## src/rtl/ifetch_ctrl_pkg.sv

```systemverilog
// Shared types and constants for the instruction-fetch controller.
//   NOP_INSTR      : instruction presented when the fetch buffer is empty
//   fetch_entry_t  : one fetch-buffer entry {pc, instr, fault}
//   ifetch_state_e : controller states
package ifetch_ctrl_pkg;

  localparam logic [31:0] NOP_INSTR = 32'h0000_0013;

  typedef struct packed {
    logic [31:0] pc;
    logic [31:0] instr;
    logic        fault;
  } fetch_entry_t;

  typedef enum logic [1:0] {
    ST_RUN   = 2'd0,
    ST_HALT  = 2'd1,
    ST_FAULT = 2'd2
  } ifetch_state_e;

  function automatic logic is_aligned(input logic [31:0] addr);
    return (addr[1:0] == 2'b00);
  endfunction

endpackage

```

## src/rtl/ifetch_ctrl_if.sv

```systemverilog
// Fetch controller bus: instruction-memory port, redirect input from execute,
// and valid/ready output toward decode.
//   master : fetch controller side
//   slave  : environment side (imem + execute + decode)
interface ifetch_ctrl_if;
  logic        enable;
  logic [31:0] imem_addr;
  logic [31:0] imem_rdata;
  logic        redirect_valid;
  logic [31:0] redirect_pc;
  logic        out_valid;
  logic        out_ready;
  logic [31:0] out_instr;
  logic [31:0] out_pc;
  logic        out_fault;

  modport master (
    input  enable, imem_rdata, redirect_valid, redirect_pc, out_ready,
    output imem_addr, out_valid, out_instr, out_pc, out_fault
  );

  modport slave (
    output enable, imem_rdata, redirect_valid, redirect_pc, out_ready,
    input  imem_addr, out_valid, out_instr, out_pc, out_fault
  );
endinterface

```

## src/rtl/ifetch_ctrl_fifo.sv

```systemverilog
// Synchronous FIFO for fetch entries.
//   clk, rst_n     : clock, async active-low reset
//   i_push/i_data  : write request and data
//   i_pop          : remove head (ignored when empty)
//   i_flush        : discard contents; a same-cycle push becomes the only entry
//   o_head         : head entry (undefined content when empty)
//   o_full/o_empty : occupancy flags
// A push while full is accepted when a pop happens in the same cycle.
module ifetch_ctrl_fifo
  import ifetch_ctrl_pkg::*;
#(
  parameter type T     = fetch_entry_t,
  parameter int  DEPTH = 2
) (
  input  logic clk,
  input  logic rst_n,
  input  logic i_push,
  input  logic i_pop,
  input  logic i_flush,
  input  T     i_data,
  output T     o_head,
  output logic o_full,
  output logic o_empty
);

  localparam int AW = (DEPTH > 1) ? $clog2(DEPTH) : 1;
  localparam int CW = AW + 1;

  T              r_mem [DEPTH];
  logic [AW-1:0] r_wr_ptr;
  logic [AW-1:0] r_rd_ptr;
  logic [CW-1:0] r_count;
  logic [AW-1:0] w_wr_idx;
  logic          w_do_push;
  logic          w_do_pop;

  assign o_empty   = (r_count == '0);
  assign o_full    = (r_count == CW'(DEPTH));
  assign w_do_pop  = i_pop && !o_empty && !i_flush;
  // A flush empties the buffer, so a push alongside it always has room.
  assign w_do_push = i_push && (i_flush || !o_full || w_do_pop);
  assign w_wr_idx  = i_flush ? '0 : r_wr_ptr;
  assign o_head    = r_mem[r_rd_ptr];

  always_ff @(posedge clk) begin
    if (w_do_push) r_mem[w_wr_idx] <= i_data;
  end

  always_ff @(posedge clk or negedge rst_n) begin
    if (!rst_n) begin
      r_wr_ptr <= '0;
      r_rd_ptr <= '0;
      r_count  <= '0;
    end else if (i_flush) begin
      r_rd_ptr <= '0;
      r_wr_ptr <= w_do_push ? AW'(1) : '0;
      r_count  <= w_do_push ? CW'(1) : '0;
    end else begin
      if (w_do_push) r_wr_ptr <= r_wr_ptr + 1'b1;
      if (w_do_pop)  r_rd_ptr <= r_rd_ptr + 1'b1;
      case ({w_do_push, w_do_pop})
        2'b10:   r_count <= r_count + 1'b1;
        2'b01:   r_count <= r_count - 1'b1;
        default: r_count <= r_count;
      endcase
    end
  end

endmodule

```

## src/rtl/ifetch_ctrl.sv

```systemverilog
// Instruction-fetch controller: owns the fetch PC, drives the imem address,
// and buffers fetched words toward decode. Redirects flush the buffer; a
// misaligned redirect yields a single fault marker entry and stalls fetch.
//   clk, rst_n : clock, async active-low reset
//   bus        : ifetch_ctrl_if.master (imem, redirect, decode handshake, enable)
//
// state    | meaning
// ST_RUN   | fetching one word per cycle while buffer has room
// ST_HALT  | enable low, no fetch; buffer drains
// ST_FAULT | misaligned redirect taken; waits for an aligned redirect
module ifetch_ctrl
  import ifetch_ctrl_pkg::*;
#(
  parameter logic [31:0] RESET_PC   = 32'h0000_0000,
  parameter int          FIFO_DEPTH = 2
) (
  input logic         clk,
  input logic         rst_n,
  ifetch_ctrl_if.master bus
);

  ifetch_state_e r_state;
  ifetch_state_e w_state_nxt;
  logic [31:0]   r_fetch_pc;
  logic [31:0]   w_fetch_pc_nxt;
  logic          w_push;
  logic          w_pop;
  logic          w_flush;
  logic          w_full;
  logic          w_empty;
  logic          w_misaligned;
  fetch_entry_t  w_push_data;
  fetch_entry_t  w_head;

  assign w_misaligned = !is_aligned(bus.redirect_pc);
  assign w_pop        = !w_empty && bus.out_ready;

  always_ff @(posedge clk or negedge rst_n) begin
    if (!rst_n) begin
      r_state    <= ST_RUN;
      r_fetch_pc <= RESET_PC;
    end else begin
      r_state    <= w_state_nxt;
      r_fetch_pc <= w_fetch_pc_nxt;
    end
  end

  always_comb begin
    w_state_nxt = r_state;
    if (bus.redirect_valid) begin
      if (w_misaligned)    w_state_nxt = ST_FAULT;
      else if (bus.enable) w_state_nxt = ST_RUN;
      else                 w_state_nxt = ST_HALT;
    end else begin
      case (r_state)
        ST_RUN:   w_state_nxt = bus.enable ? ST_RUN : ST_HALT;
        ST_HALT:  w_state_nxt = bus.enable ? ST_RUN : ST_HALT;
        ST_FAULT: w_state_nxt = ST_FAULT;
        default:  w_state_nxt = ST_RUN;
      endcase
    end
  end

  always_comb begin
    w_flush        = bus.redirect_valid;
    w_push         = 1'b0;
    w_push_data    = '{pc: r_fetch_pc, instr: bus.imem_rdata, fault: 1'b0};
    w_fetch_pc_nxt = r_fetch_pc;
    if (bus.redirect_valid) begin
      // The fault marker rides in through the flush so it is the sole entry.
      w_push         = w_misaligned;
      w_push_data    = '{pc: bus.redirect_pc, instr: NOP_INSTR, fault: 1'b1};
      w_fetch_pc_nxt = bus.redirect_pc;
    end else if ((r_state == ST_RUN) && bus.enable && (!w_full || w_pop)) begin
      w_push         = 1'b1;
      w_fetch_pc_nxt = r_fetch_pc + 32'd4;
    end
  end

  ifetch_ctrl_fifo #(
    .T     (fetch_entry_t),
    .DEPTH (FIFO_DEPTH)
  ) u_fifo (
    .clk     (clk),
    .rst_n   (rst_n),
    .i_push  (w_push),
    .i_pop   (w_pop),
    .i_flush (w_flush),
    .i_data  (w_push_data),
    .o_head  (w_head),
    .o_full  (w_full),
    .o_empty (w_empty)
  );

  assign bus.imem_addr = r_fetch_pc;
  assign bus.out_valid = !w_empty;
  assign bus.out_instr = w_empty ? NOP_INSTR : w_head.instr;
  assign bus.out_pc    = w_empty ? 32'h0     : w_head.pc;
  assign bus.out_fault = w_empty ? 1'b0      : w_head.fault;

endmodule
```

## src/flat_wrapper.sv

```systemverilog
// flat-port wrapper written by rule: the top's interface ports become plain ports
module ifetch_ctrl_flat import ifetch_ctrl_pkg::*;
#(
  parameter logic [31:0] RESET_PC   = 32'h0000_0000,
  parameter int          FIFO_DEPTH = 2
)
  (clk, rst_n, bus_enable, bus_imem_rdata, bus_redirect_valid, bus_redirect_pc, bus_out_ready, bus_imem_addr, bus_out_valid, bus_out_instr, bus_out_pc, bus_out_fault);
  ifetch_ctrl_if bus_i ();
  input logic clk;
  input logic rst_n;
  input wire logic [$bits(bus_i.enable)-1:0] bus_enable;
  input wire logic [$bits(bus_i.imem_rdata)-1:0] bus_imem_rdata;
  input wire logic [$bits(bus_i.redirect_valid)-1:0] bus_redirect_valid;
  input wire logic [$bits(bus_i.redirect_pc)-1:0] bus_redirect_pc;
  input wire logic [$bits(bus_i.out_ready)-1:0] bus_out_ready;
  output wire logic [$bits(bus_i.imem_addr)-1:0] bus_imem_addr;
  output wire logic [$bits(bus_i.out_valid)-1:0] bus_out_valid;
  output wire logic [$bits(bus_i.out_instr)-1:0] bus_out_instr;
  output wire logic [$bits(bus_i.out_pc)-1:0] bus_out_pc;
  output wire logic [$bits(bus_i.out_fault)-1:0] bus_out_fault;
  assign bus_i.enable = bus_enable;
  assign bus_i.imem_rdata = bus_imem_rdata;
  assign bus_i.redirect_valid = bus_redirect_valid;
  assign bus_i.redirect_pc = bus_redirect_pc;
  assign bus_i.out_ready = bus_out_ready;
  assign bus_imem_addr = bus_i.imem_addr;
  assign bus_out_valid = bus_i.out_valid;
  assign bus_out_instr = bus_i.out_instr;
  assign bus_out_pc = bus_i.out_pc;
  assign bus_out_fault = bus_i.out_fault;
  ifetch_ctrl #(.RESET_PC(RESET_PC), .FIFO_DEPTH(FIFO_DEPTH)) u_core (.clk(clk), .rst_n(rst_n), .bus(bus_i));
endmodule
```

## config.mk

```make
export PLATFORM = ihp-sg13g2
export DESIGN_NAME = ifetch_ctrl_flat
export DESIGN_NICKNAME = d
export VERILOG_FILES = /design/src/rtl/ifetch_ctrl_pkg.sv /design/src/rtl/ifetch_ctrl_if.sv /design/src/rtl/ifetch_ctrl_fifo.sv /design/src/rtl/ifetch_ctrl.sv /design/src/flat_wrapper.sv
export SDC_FILE = /design/constraint.sdc
export NUM_CORES = 1
export LEC_CHECK = 0
export BUFFER_PORTS_ARGS = -buffer_cell sg13g2_buf_2
export CORE_ASPECT_RATIO = 1.4
export CORE_MARGIN = 30
export CORE_UTILIZATION = 40
export DETAILED_ROUTE_END_ITERATION = 12
export PLACE_DENSITY = 0.66
export SYNTH_ARGS = -nofsm -noshare
export SYNTH_HDL_FRONTEND = slang
export SYNTH_HIERARCHICAL = 1
export SYNTH_SLANG_ARGS = --single-unit
export TNS_END_PERCENT = 30
```

## constraint.sdc

```tcl
create_clock -name clk -period 4.6 [get_ports clk]
set_clock_uncertainty 0.15 [all_clocks]
set_input_delay 0.46 -clock clk [delete_from_list [all_inputs] [get_ports clk]]
set_output_delay 0.46 -clock clk [all_outputs]
set_load 0.02 [all_outputs]
```

Word-level counts from Yosys, hierarchy flattened
Memory sizes are Yosys's and may differ from the RTL's.
Cells that the tools add are included.
Storage, ports and cells
  register bits after elaboration: 38
  latch bits: 0
  memory bits (writable): 130
  ROM bits: 0
  input bits: 69
  output and inout port bits: 98
  logic and storage cells: 59
  memories kept: 1
Cells by class
  add/subtract/negate cells: 5
  multiply operators: 0
  divide/modulo/power cells: 0
  $lt $le $gt $ge: 0
  eq/ne operators: 5
  shifts and indexed selects: 0
  muxes and demuxes: 22
  bitwise operators: 0
  reduce and logical (&&, ||, !) cells: 21
Memories
  u_core.u_fifo.r_mem: depth 2, bits a word 65, read ports 1, clocked after memory_dff 0, write ports 1, RTL line ifetch_ctrl_fifo.sv:29  | T r_mem [DEPTH];
Operators by type and width (number)
  32-bit two-way mux: 4
  65-bit two-way mux: 1
  32-bit by 3-bit adder with 32-bit output, second input constant: 1
  1-bit two-way mux: 12
  2-bit one-hot mux with 2 select lines: 2
  2-bit equality test, second input constant: 3
  1-bit logical AND: 6
  2-bit logical NOT: 3
  2-bit two-way mux: 3
  2-bit nonzero test: 3
  2-bit by 1-bit equality test with 1-bit output, second input constant: 2
  1-bit logical NOT: 4
  1-bit logical OR: 3
  3-bit nonzero test: 1
  1-bit adder, second input constant: 2
  2-bit by 1-bit adder with 2-bit output, second input constant: 1
  2-bit OR reduction: 1
  2-bit by 1-bit subtractor with 2-bit output, second input constant: 1

Longest topological paths before layout
Gate-level depths: netlist of run 1.
  depth after elaboration: 11
  mapped depth: 14
  mapped depth without buffers: 8

Cells and area by module
The synthesis of run 1 kept the hierarchy.
Modules (own cells, without submodules)
  ifetch_ctrl_fifo: instances 1, cells each 383, area each 10973.5 µm², sequential area each 6564.5 µm²
  ifetch_ctrl: instances 1, cells each 383, area each 4991.4 µm², sequential area each 1665.6 µm²

Least setup slack after synthesis of run 1
OpenSTA, ideal clock, no wires.
  path type: input port to flip-flop
  start: input port bus_out_ready
  end: memory u_core/u_fifo/r_mem[0][10] in the netlist's numbering
  setup time: 122 ps
  data arrival time: 1895 ps
  data required time: 4328 ps
  slack: 2434 ps
  cell stages on the path: 12
  buffers on the path: 5
  cell sequence: nor2b_1 > nand2b_1 > buf_1 > nand2_1 > o21ai_1 > buf_8 > inv_1 > a221oi_1 > buf_4 > buf_16 > buf_16 > mux2_1
On the way
  cells in the longest elaborated chain, start to end: 8
  elaborated cells on any way between the ends: 11
  classes of those cells: mux (4); reduce/logical (7)
Ends and longest elaborated chain
  from (decl): RTL line flat_wrapper.sv:15  | input wire logic [$bits(bus_i.out_ready)-1:0] bus_out_ready;
  1-bit logical AND: RTL line ifetch_ctrl.sv:36  | assign w_pop = !w_empty && bus.out_ready;
  1-bit logical OR: RTL line ifetch_ctrl.sv:74  | end else if ((r_state == ST_RUN) && bus.enable && (!w_full || w_pop)) begin
  1-bit logical AND: RTL line ifetch_ctrl.sv:74
  1-bit two-way mux: RTL line ifetch_ctrl.sv:74
  1-bit two-way mux: RTL line ifetch_ctrl.sv:69  | if (bus.redirect_valid) begin
  named net u_core.w_push: RTL line ifetch_ctrl.sv:26  | logic w_push;
  1-bit logical AND: RTL line ifetch_ctrl_fifo.sv:41  | assign w_do_push = i_push && (i_flush || !o_full || w_do_pop);
  1-bit two-way mux: RTL line ifetch_ctrl_fifo.sv:46  | if (w_do_push) r_mem[w_wr_idx] <= i_data;
  1-bit two-way mux (implied by the code): RTL line ifetch_ctrl_fifo.sv:46
  to (decl): RTL line ifetch_ctrl_fifo.sv:29
The timed path passes the listed nets, and every way through them passes these cells.

Worst setup path in the final report of run 1
  start: register u_core.u_fifo.r_count[0]
  end: memory u_core/u_fifo/r_mem[0][43] in the netlist's numbering
On the way
  cells in the longest elaborated chain, start to end: 10
  elaborated cells on any way between the ends: 16
  classes of those cells: eq/ne (1); mux (4); reduce/logical (11)
Ends and longest elaborated chain
  from (decl): RTL line ifetch_ctrl_fifo.sv:32  | logic [CW-1:0] r_count;
  from (signal assigned): RTL line ifetch_ctrl_fifo.sv:57  | r_count <= w_do_push ? CW'(1) : '0;
  from (signal assigned): RTL line ifetch_ctrl_fifo.sv:62  | 2'b10: r_count <= r_count + 1'b1;
  from (signal assigned): RTL line ifetch_ctrl_fifo.sv:63  | 2'b01: r_count <= r_count - 1'b1;
  2-bit logical NOT: RTL line ifetch_ctrl_fifo.sv:37  | assign o_empty = (r_count == '0);
  named net u_core.w_empty: RTL line ifetch_ctrl.sv:30  | logic w_empty;
  1-bit logical NOT: RTL line ifetch_ctrl.sv:36
  1-bit logical AND: RTL line ifetch_ctrl.sv:36
  named net u_core.w_pop: RTL line ifetch_ctrl.sv:27  | logic w_pop;
  1-bit logical OR: RTL line ifetch_ctrl.sv:74
  1-bit logical AND: RTL line ifetch_ctrl.sv:74
  1-bit two-way mux: RTL line ifetch_ctrl.sv:74
  1-bit two-way mux: RTL line ifetch_ctrl.sv:69
  named net u_core.w_push: RTL line ifetch_ctrl.sv:26
  1-bit logical AND: RTL line ifetch_ctrl_fifo.sv:41
  1-bit two-way mux: RTL line ifetch_ctrl_fifo.sv:46
  1-bit two-way mux (implied by the code): RTL line ifetch_ctrl_fifo.sv:46
The timed path passes the listed nets, and every way through them passes these cells.

==> results of run 1 <==
-- worst paths after layout --
| check | startpoint | end | slack (ps) | cells past startpoint |
|---|---|---|---|---|
| max in group asynchronous | rst_n | u_core/bus.imem_addr[0] | 3540 | 3 |
| max reg2reg | u_core/u_fifo/r_count[0] | u_core/u_fifo/r_mem[0][43] | 2030 | 11 |
| min in group asynchronous | rst_n | u_core/bus.imem_addr[9] | 150 | 1 |
| min | bus_redirect_pc[30] | u_core/bus.imem_addr[30] | 120 | 3 |
| min reg2reg | u_core/r_state[0] | u_core/r_state[1] | 150 | 1 |
| max | u_core/u_fifo/r_count[0] | u_core/u_fifo/r_mem[0][43] | 2030 | 11 |
-- layer usage --
layer / track usage / vias up / routed length, um
Metal1: - / 3406 / -
Metal2: 0.159 / 2874 / 18100
Metal3: 0.105 / 55 / 14900
Metal4: 0 / 0 / 291
Metal5: 0 / - / 0
-- registers in the layout, summed over array words and instances, names as in the netlist --
register and count:
u_core/u_fifo/r_rd_ptr 1, u_core/u_fifo/r_mem 130, u_core/u_fifo/r_count 2, u_core/r_state 2, u_core/u_fifo/r_wr_ptr 1, u_core/bus.imem_addr 32
-- tightest hold or removal path: stages --
cell     delay (ps)
buf_2            60
nand2_1          30
nand3_1          50
-- synth_stat cells (6+ instances only) --
cell,n,area [um^2]
or2_1,6,54.4
or4_1,16,232
a21o_1,18,229
buf_2,7,63.5
inv_1,21,114
o21ai_1,49,445
nand3_1,27,245
buf_1,29,210
nand4_1,17,185
dfrbpq_1,168,8230
mux2_2,6,120
buf_16,6,272
xnor2_1,13,189
mux2_1,194,3520
nor2_1,8,58.1
buf_8,9,212
nor2b_1,112,1020
nand2_1,38,276
-- power breakdown --
part | switching (W) | total, W | internal [W]
Combinational | 0.000436 | 0.000964 | 0.000527
Clock | 0.000487 | 0.00152 | 0.00104
Sequential | 0.000134 | 0.00259 | 0.00246
Total | 0.00106 | 0.00508 | 0.00402
-- cell families after synthesis --
logic type      count (synthesis)  synth area share
simple gates                  238             0.141
mux                           200             0.228
flops                         168             0.516
buf+inv                        74            0.0565
compound gates                 71            0.0456
xor+xnor                       14            0.0127
other cells                     1          0.000455
-- layout make-up --
cell class,instances,area share
Timing Repair Buffer,239,0.103
Clock buffer,49,0.0764
Multi-Input combinational cell,523,0.347
Tie cell,130,0.0479
Clock inverter,8,0.00221
Sequential cell,168,0.418
Inverter,21,0.00580
-- per-stage QoR --
stage	std cells	power [W]	utilization	cell area, um^2	hold slack (ps)
2_1_floorplan	895	0.00330	-	16900	120
3_3_place_gp	1081	0.00357	0.460	18200	144
3_5_place_dp	1081	0.00359	0.460	18200	147
4_1_cts	1138	0.00512	0.499	19700	96.9
5_1_grt	1138	0.00528	0.499	19700	97.5
6_report	1138	0.00508	0.499	19700	123
==> impl_results.md, run 1 <==
- Placement Setup Slack: 1910 ps
- FF/Latch Area: 8230 um^2
- Initial antenna violation count: 0
- Vias per cell: 5.57
- Initial core utilization: 0.404
- Max-fanout violation count: 1
- Critical path type: reg -> reg
- Syn Std Cell Area: 16000 um^2
- Max-slew violations: 0
- DRC violations left: 0
- Clk slew on worst S/H paths: 30 ps
- Pleak: 1370 nW
- Max_cap viols: 0
- Maximum clock frequency: 389 MHz
- FILL cells: 2217
- Most common library cell in the layout ignoring fill and taps: mux2_1
- Post-CTS Hold Fix Bufs: 0
- DRT antenna net count: 0
- Top delay family on crit path: buffers and inverters
- Vias: 6335
- CTS root buf: buf_8
- Most frequent cells in the layout: mux2_1 (194), dfrbpq_1 (168), buf_2 (167), tiehi (130), nor2b_1 (112)
- YS warnings: 5
- Area Overhead vs Synth: 23.4%
- Syn avg cell area: 20.8 um^2
- PwrDens: 258 nW/um^2
- ANT cells: 0
- GRT Overall Usage: 0.0649
- DRT Pass-1 Iters: 4
- Yosys reg bits: 168
- I/O Pins: 167
- Total routed wirelength: 33300 um
- Worst-path fanout max: 8
- Sequential area share after synthesis: 0.516
- Hold Fails Final Rpt: 0
- Largest net degree at the start of global routing: 17
- GRT overflow: 0
- DRT iter0 DRCs: 237
- # H-tree levels: 5
- Status: complete, but fails checks
- Arrival @ worst endpoint: 2670 ps
- Worst-path cell chain: nor2_1 > nor2b_1 > nand2b_1 > nand2_1 > o21ai_1 > buf_1 > inv_1 > a221oi_1 > buf_1 > buf_1 > mux2_2
- Period utilisation layout: 0.558
- TNS Setup: 0 ps
- Post-cts sizing count: 0
- CP Launch Type: register
- WP buf/inv: 4
- Die extent in y: 296 um
- Worst skew pair latency: 370 ps
- Width of the chip: 229 um
- Final worst slack: 2030 ps
- Kind of end point of the critical path: register
- Worst vdd ir: 1920 uV
- CP max-delay cell: buf_1
- Fin nets: 1201
- Area of the multi-input gates: 6830 um^2
- CTS tree: done
- Worst Tran Pin Value: 381 ps
- Hold crit path type: in -> reg
- Tapcells: 0
- Synth Instances: 766
- Yosys cell types: 33
- Wire per inst: 29.2 um
- PortBufs: 166
- CTS Buffer Depth: 3
- Rows: 62
- RePlAce Congestion: 0.540
- Wire length of the first global-routing pass: 49400 um
- Max incr delay on CP: 280 ps
- TritonCTS buffer count: 49
- Post-layout min period: 2570 ps
- Slew Limit Headroom: 0.848
- Vias in the first global route: 6946
- Unrepaired setup endpoints after global routing: no
- CTS sink count: 168
- Failing checks: fanout limit
- Share of cells above drive strength 1: 0.200
- Total setup buffers inserted after CTS: 0
- Ys flop type: dfrbpq_1
- Setup Viol. Count Final: 0
- Core area: 39500 um^2
- Dpl hpwl: 26200 um
- Crit path required time: 4700 ps
- Top cell by count, worst path: buf_1
- Full die area: 67800 um^2
(Power assumes the default switching activity.)
==> inputs of run 2 (changes only) <==
Settings changed: ABC_AREA set to 1, PLACE_DENSITY 0.66 to 0.65.
Clock period 4.6 ns to 2.4 ns, I/O delays scaled along.
==> run 2 against run 1 <==
Compared with the run above:
- the flow still finishes with violations (fanout limit)
- global-route usage increased by 0.24 points
- register-to-register slack got worse by 1900 ps
- flip-flop and latch count unchanged
- via count increased by 31%
- die area increased by 6.9%
- non-clock buffer count increased by 121
==> impl_results.md, run 2 <==
- Status: complete, but fails checks
- Failing checks: fanout limit
- Max-fanout violation count: 1
- ANT cells: 0
- I/O Pins: 167
- DRT Pass-1 Iters: 4
- Worst-path fanout max: 3
- P_sw: 0.00305 W
- Most frequent cell after synthesis: nand2_1
- Max_cap viols: 0
- Power Internal: 0.00835 W
- Pwr Total: 0.0114 W
- Kind of end point of the critical path: register
- Sequential area share after synthesis: 0.473
- Rows: 65
- Vias in the first global route: 8544
- Total routed wirelength: 36800 um
- Fin Hold WS: 41.1 ps
- Most common library cell in the layout ignoring fill and taps: buf_2
- Post-Place Cell Area: 19500 um^2
- Core area: 43200 um^2
- TNS Setup: 0 ps
- Commonest cells in the netlist: nand2_1 (180), inv_1 (178), o21ai_1 (169)
- Metal4 Use GR: 0.00120
- PwrDens: 517 nW/um^2
- Clk slew on worst S/H paths: 30 ps
- Syn avg cell area: 15.0 um^2
- Clock power share: 0.257
- Critical path type: reg -> reg
- Global Route Metal3 Usage: 0.105
- Hold crit path type: in -> reg
- Initial core utilization: 0.403
- Wire per inst: 22.4 um
- Hold Fails Final Rpt: 0
- DRC violations left: 0
- Area contributors post-synth: dfrbpq_1 (47%), o21ai_1 (8.8%), nand2_1 (7.5%)
- Max-slew violations: 0
- GRT overflow: 0
- Width of the chip: 236 um
- Vias per cell: 5.05
- Largest net degree at the start of global routing: 17
- TritonCTS buffer count: 49
- YS warnings: 5
- # H-tree levels: 5
- Metal2 global-route usage: 0.169
- Final worst slack: 174 ps
- Placement Setup Slack: -51.4 ps
- Ys flop type: dfrbpq_1
- Final design area excluding fillers: 22100 um^2
- Vias: 8283
- Pleak: 1440 nW
- Yosys cell types: 32
- DRT iter0 DRCs: 370
- Reg with most FFs: u_core/u_fifo/r_mem
- Setup Viol. Count Final: 0
- CTS tree: done
- Period utilisation layout: 0.928
- Dominant cell type by area after synthesis: dfrbpq_1
- CTS Buffer Depth: 3
- Worst skew pair latency: 380 ps
- Worst vdd ir: 6790 uV
- CTS root buf: buf_8
- Post-layout min period: 2230 ps
- Syn Std Cell Area: 17400 um^2
- Crit path required time: 2500 ps
- Wire length of the first global-routing pass: 56200 um
- Share of cells above drive strength 1: 0.220
- Register-to-Register Path Depth: 16
- Die extent in y: 307 um
- Area share of the largest cell type after synthesis: 0.473
- GRT Overall Usage: 0.0672
- Slew Limit Headroom: 0.883
- Worst Tran Pin Value: 294 ps
- Sw Ratio: 0.268
- Fin nets: 1702
- Max reg flops: 130
- DRT antenna net count: 0
- WHS Path Cells: 5
- Most frequent cells in the layout: buf_2 (188), inv_1 (186), nand2_1 (180), o21ai_1 (169), dfrbpq_1 (168)
- Tapcells: 0
- Synth Instances: 1164
- Maximum clock frequency: 449 MHz
- Sequential share of power: 0.470
- Gate power share: 0.273
- CP Launch Type: register
- Full die area: 72500 um^2
- Dpl hpwl: 29100 um
- Initial antenna violation count: 0
- Top Usage Layer GRT: Metal2
- CTS sink count: 168
- Area Overhead vs Synth: 26.8%
- Unrepaired setup endpoints after global routing: yes
- Yosys reg bits: 168
- RePlAce Congestion: 0.522
- Arrival @ worst endpoint: 2330 ps
- PortBufs: 166
## run 2: area by class of cell
| cell class | instances | area (um^2) |
|---|---|---|
| Fill cell | 2600 | 21100 |
| Sequential cell | 168 | 8230 |
| Multi-Input combinational cell | 743 | 6780 |
| Timing Repair Buffer | 360 | 3590 |
| Clock buffer | 49 | 1500 |
| Inverter | 181 | 994 |
| Tie cell | 130 | 943 |
| Clock inverter | 8 | 43.5 |
## run 2: kinds of logic (layout without fill, tap and decap cells)
family / count (synthesis) / in the layout / share of synthesized area
AND/OR/NAND/NOR: 481 / 481 / 0.237
AO/OA/AOI/OAI: 254 / 254 / 0.143
multiplexers: 6 / 6 / 0.00636
other: 1 / 130 / 0.000417
flip-flops: 168 / 168 / 0.473
buffers and inverters: 252 / 598 / 0.139
XOR/XNOR: 2 / 2 / 0.00167
## run 2: critical path: stages (launching register included)
cell      delay, ps
dfrbpq_1        180
nand3_1         120
nor3_2          110
nand4_1         160
nor3_2          110
nand4_1         160
nor3_2          130
nand4_1         180
nor3_2          140
nand4_1         180
buf_2           130
nor2_2           80
nand3_1          80
nand2_1          40
nand2_1          60
nand2_1          40
o21ai_1          40
## run 2: repair_timing
action                                 CTS  global route
setup buffers                            5             3
hold buffers                            58             0
resized for setup                        1             5
endpoints found under the hold margin   95             0
setup endpoints to repair                4            15
pin swaps                                9            13
## run 2: path summary, 6_finish.rpt
kind,to,slack (ps),start
setup / recovery,u_core/bus.imem_addr[30],170,u_core/bus.imem_addr[4]
hold / removal,u_core/u_fifo/r_mem[1][53],40,bus_redirect_pc[20]
setup reg to reg,u_core/bus.imem_addr[30],170,u_core/bus.imem_addr[4]
hold reg to reg,u_core/r_state[1],130,u_core/r_state[0]
max in group asynchronous,u_core/bus.imem_addr[8],1210,rst_n
min in group asynchronous,u_core/bus.imem_addr[22],360,rst_n
## run 2: power groups by stage
stage	sequential (W)	clock (W)	combinational, W
4_1_cts	0.00537	0.00298	0.00319
2_1_floorplan	0.00536	0	0.00215
6_report	0.00536	0.00293	0.00311
3_5_place_dp	0.00540	0	0.00311
5_1_grt	0.00544	0.00310	0.00348
3_3_place_gp	0.00537	0	0.00307
## run 2: metal layers
layer,wire length [um],share of wire,vias up
Metal1,-,-,4600
Metal2,20300,0.55,3556
Metal3,15800,0.43,125
Metal4,710,0.019,2
Metal5,0,0,-
## run 2: metrics by stage
stage,instances,util
6_report,1639,0.512
3_3_place_gp,1516,0.452
2_1_floorplan,1293,-
3_5_place_dp,1516,0.452
5_1_grt,1639,0.512
4_1_cts,1636,0.511
==> inputs of run 3 (changes only) <==
==> constraint.sdc (replaced) <==
create_clock -name clk -period 2.4 [get_ports clk]
set_clock_uncertainty 0.15 [all_clocks]
set_input_delay 0 -clock clk [delete_from_list [all_inputs] [get_ports clk]]
set_output_delay 0 -clock clk [all_outputs]
set_load 0.02 [all_outputs]
==> run 3 against run 2 <==
Compared with the run above:
- the run still ends with fanout limit unresolved
- utilization rose by 0.49 points
- setup slack got worse by 110 ps
- clock power barely moved
- count of clock-buffer cells in the layout did not move
- final area rose by 0.96%
- non-clock buffer count rose by 18
- wire length fell by 1.6%
- register-to-register slack got worse by 110 ps
- critical path depth fell by 1
- via count rose by 0.92%
- flip-flop and latch count did not move
- worst hold slack improved by 21 ps
- critical path type unchanged
- largest power group unchanged
==> impl_results.md, run 3 (synthesis results as in run 2) <==
- Reg with most FFs: u_core/u_fifo/r_mem
- Wire per inst: 21.8 um
- Slew Limit Headroom: 0.895
- Worst Tran Pin Value: 263 ps
- Vias: 8359
- Maximum clock frequency: 427 MHz
- CP Launch Type: register
- Max reg flops: 130
- Pleak: 1440 nW
- DRC violations left: 0
- CTS root buf: buf_8
- Tapcells: 0
- Min-Delay Endpoint: u_core/bus.imem_addr[26]
- # H-tree levels: 5
- Width of the chip: 236 um
- Core area: 43200 um^2
- Period utilisation layout: 0.975
- CTS sink count: 168
- Hold crit path type: in -> reg
- PortBufs: 166
- Max-fanout violation count: 1
- CP max-delay cell: dfrbpq_1
- Unrepaired setup endpoints after global routing: yes
- Wire length of the first global-routing pass: 55300 um
- Top delay family on crit path: simple AND/OR/NAND/NOR gates
- Post-layout min period: 2340 ps
- TritonCTS buffer count: 49
- Max-slew violations: 0
- PwrDens: 511 nW/um^2
- Initial core utilization: 0.403
- GRT Overall Usage: 0.0657
- Share of cells above drive strength 1: 0.206
- Full die area: 72500 um^2
- DRT antenna net count: 0
- R2R Setup Slk: 60 ps
- Placed Cells: 1517
- WHS Path Cells: 4
- Post-Place Cell Area: 19400 um^2
- CTS tree: done
- Post-layout util: 0.517
- Most frequent cells in the layout: inv_1 (186), nand2_1 (180), buf_2 (175), o21ai_1 (169), dfrbpq_1 (168)
- Most common library cell in the layout ignoring fill and taps: inv_1
- Hold Startpoint: bus_redirect_pc[26]
- Top cell by count, worst path: nand4_1
- Vias per cell: 5.04
- WP buf/inv: 2
- Max incr delay on CP: 190 ps
- Clk slew on worst S/H paths: 30 ps
- ANT cells: 0
- Arrival @ worst endpoint: 2440 ps
- Largest net degree at the start of global routing: 17
- Worst-path cell chain: inv_1 > nor3_2 > nand4_1 > nor3_2 > nand4_1 > nor3_2 > nand4_1 > nor3_2 > nand4_1 > buf_1 > nor2_1 > nand4_1 > nand2_1 > nand2_1 > o21ai_1
- Fin nets: 1720
- Critical path type: reg -> reg
- I/O Pins: 167
- Setup Viol. Count Final: 0
- Worst vdd ir: 12500 uV
- Rows: 65
- Worst skew pair latency: 380 ps
- RePlAce Congestion: 0.516
- CTS Buffer Depth: 3
- Status: complete, but fails checks
- Dpl hpwl: 28700 um
- Initial antenna violation count: 0
- Reg-to-reg endpoint: u_core/bus.imem_addr[30]
- Final design area excluding fillers: 22300 um^2
- Finished Layout Cells: 1657
- Vias in the first global route: 8669
- Area Overhead vs Synth: 28.0%
- Max_cap viols: 0
- GRT overflow: 0
- Die extent in y: 307 um
- Kind of end point of the critical path: register
- DRT iter0 DRCs: 351
- Hold Fails Final Rpt: 0
- Worst-path fanout max: 4
- Top Usage Layer GRT: Metal2
- Register-to-Register Path Depth: 15
- Total routed wirelength: 36200 um
- Failing checks: fanout limit
- Metal2 global-route usage: 0.167
- DRT Pass-1 Iters: 4
- Crit path required time: 2500 ps
- Metal4 Use GR: 0
- Global Route Metal3 Usage: 0.102
- Worst r2r src: u_core/bus.imem_addr[5]
==> run 3: changes by cell type in the layout (fill, tap and decap cells not counted) <==
cell | before | now
buf_1 | 106 | 122
nor2_2 | 33 | 32
a21oi_2 | 31 | 30
a21oi_1 | 45 | 46
buf_2 | 188 | 175
dlygate4sd3_1 | 58 | 76
nor2_1 | 53 | 54
buf_8 | 39 | 36
==> run 3: routing by layer <==
layer,up-vias,routed length [um]
Metal1,4641,-
Metal2,3615,20200
Metal3,103,15400
Metal4,0,641
Metal5,-,0
==> run 3: worst max-delay path by stage <==
| stage | from | to | cells after the start |
|---|---|---|---|
| after floorplan | u_core/bus.imem_addr[3] | u_core/bus.imem_addr[28] | 15 |
| after global placement | u_core/bus.imem_addr[3] | u_core/bus.imem_addr[31] | 15 |
| after detailed placement | u_core/bus.imem_addr[4] | u_core/bus.imem_addr[31] | 15 |
| after CTS | u_core/bus.imem_addr[4] | u_core/bus.imem_addr[30] | 15 |
| after global routing | u_core/bus.imem_addr[3] | u_core/bus.imem_addr[31] | 16 |
| final | u_core/bus.imem_addr[5] | u_core/bus.imem_addr[30] | 15 |
==> run 3: through the flow <==
step / setup TNS [ps] / power, W / setup slack (ps) / hold WS [ps]
after floorplan: -666 / 0.00750 / -163 / -53.0
after global placement: 0 / 0.00842 / 19.4 / 62.5
after detailed placement: -41.1 / 0.00848 / -26.4 / 67.3
after CTS: -3.67 / 0.0115 / -3.67 / 35.3
after global routing: -661 / 0.0120 / -162 / 45.2
final: 0 / 0.0114 / 60.2 / 62.6
==> run 3: cell type report <==
class,instances,area (um^2)
tie cells,130,943
inverters,181,994
fillers,2544,20900
clock buffers,49,1500
repair buffers,378,3810
clock inverters,8,43.5
multi-input cells,743,6770
flip-flops and latches,168,8230
==> run 3: repair_timing <==
action	in CTS	in global routing
pin swaps	1	1
gates resized for setup	0	1
hold endpoints to repair	171	0
endpoints found under the setup margin	3	10
setup buffers	1	6
hold buffers	76	0
==> run 3: power by group <==
group / internal [W] / total (W) / switching (W)
Sequential: 0.00509 / 0.00536 / 0.000271
Clock: 0.00199 / 0.00291 / 0.000921
Combinational: 0.00129 / 0.00312 / 0.00183
==> run 3: tightest hold or removal path: stages <==
cell and delay [ps]:
dlygate4sd3_1 340, buf_2 70, nand2_1 70, nand3_1 50
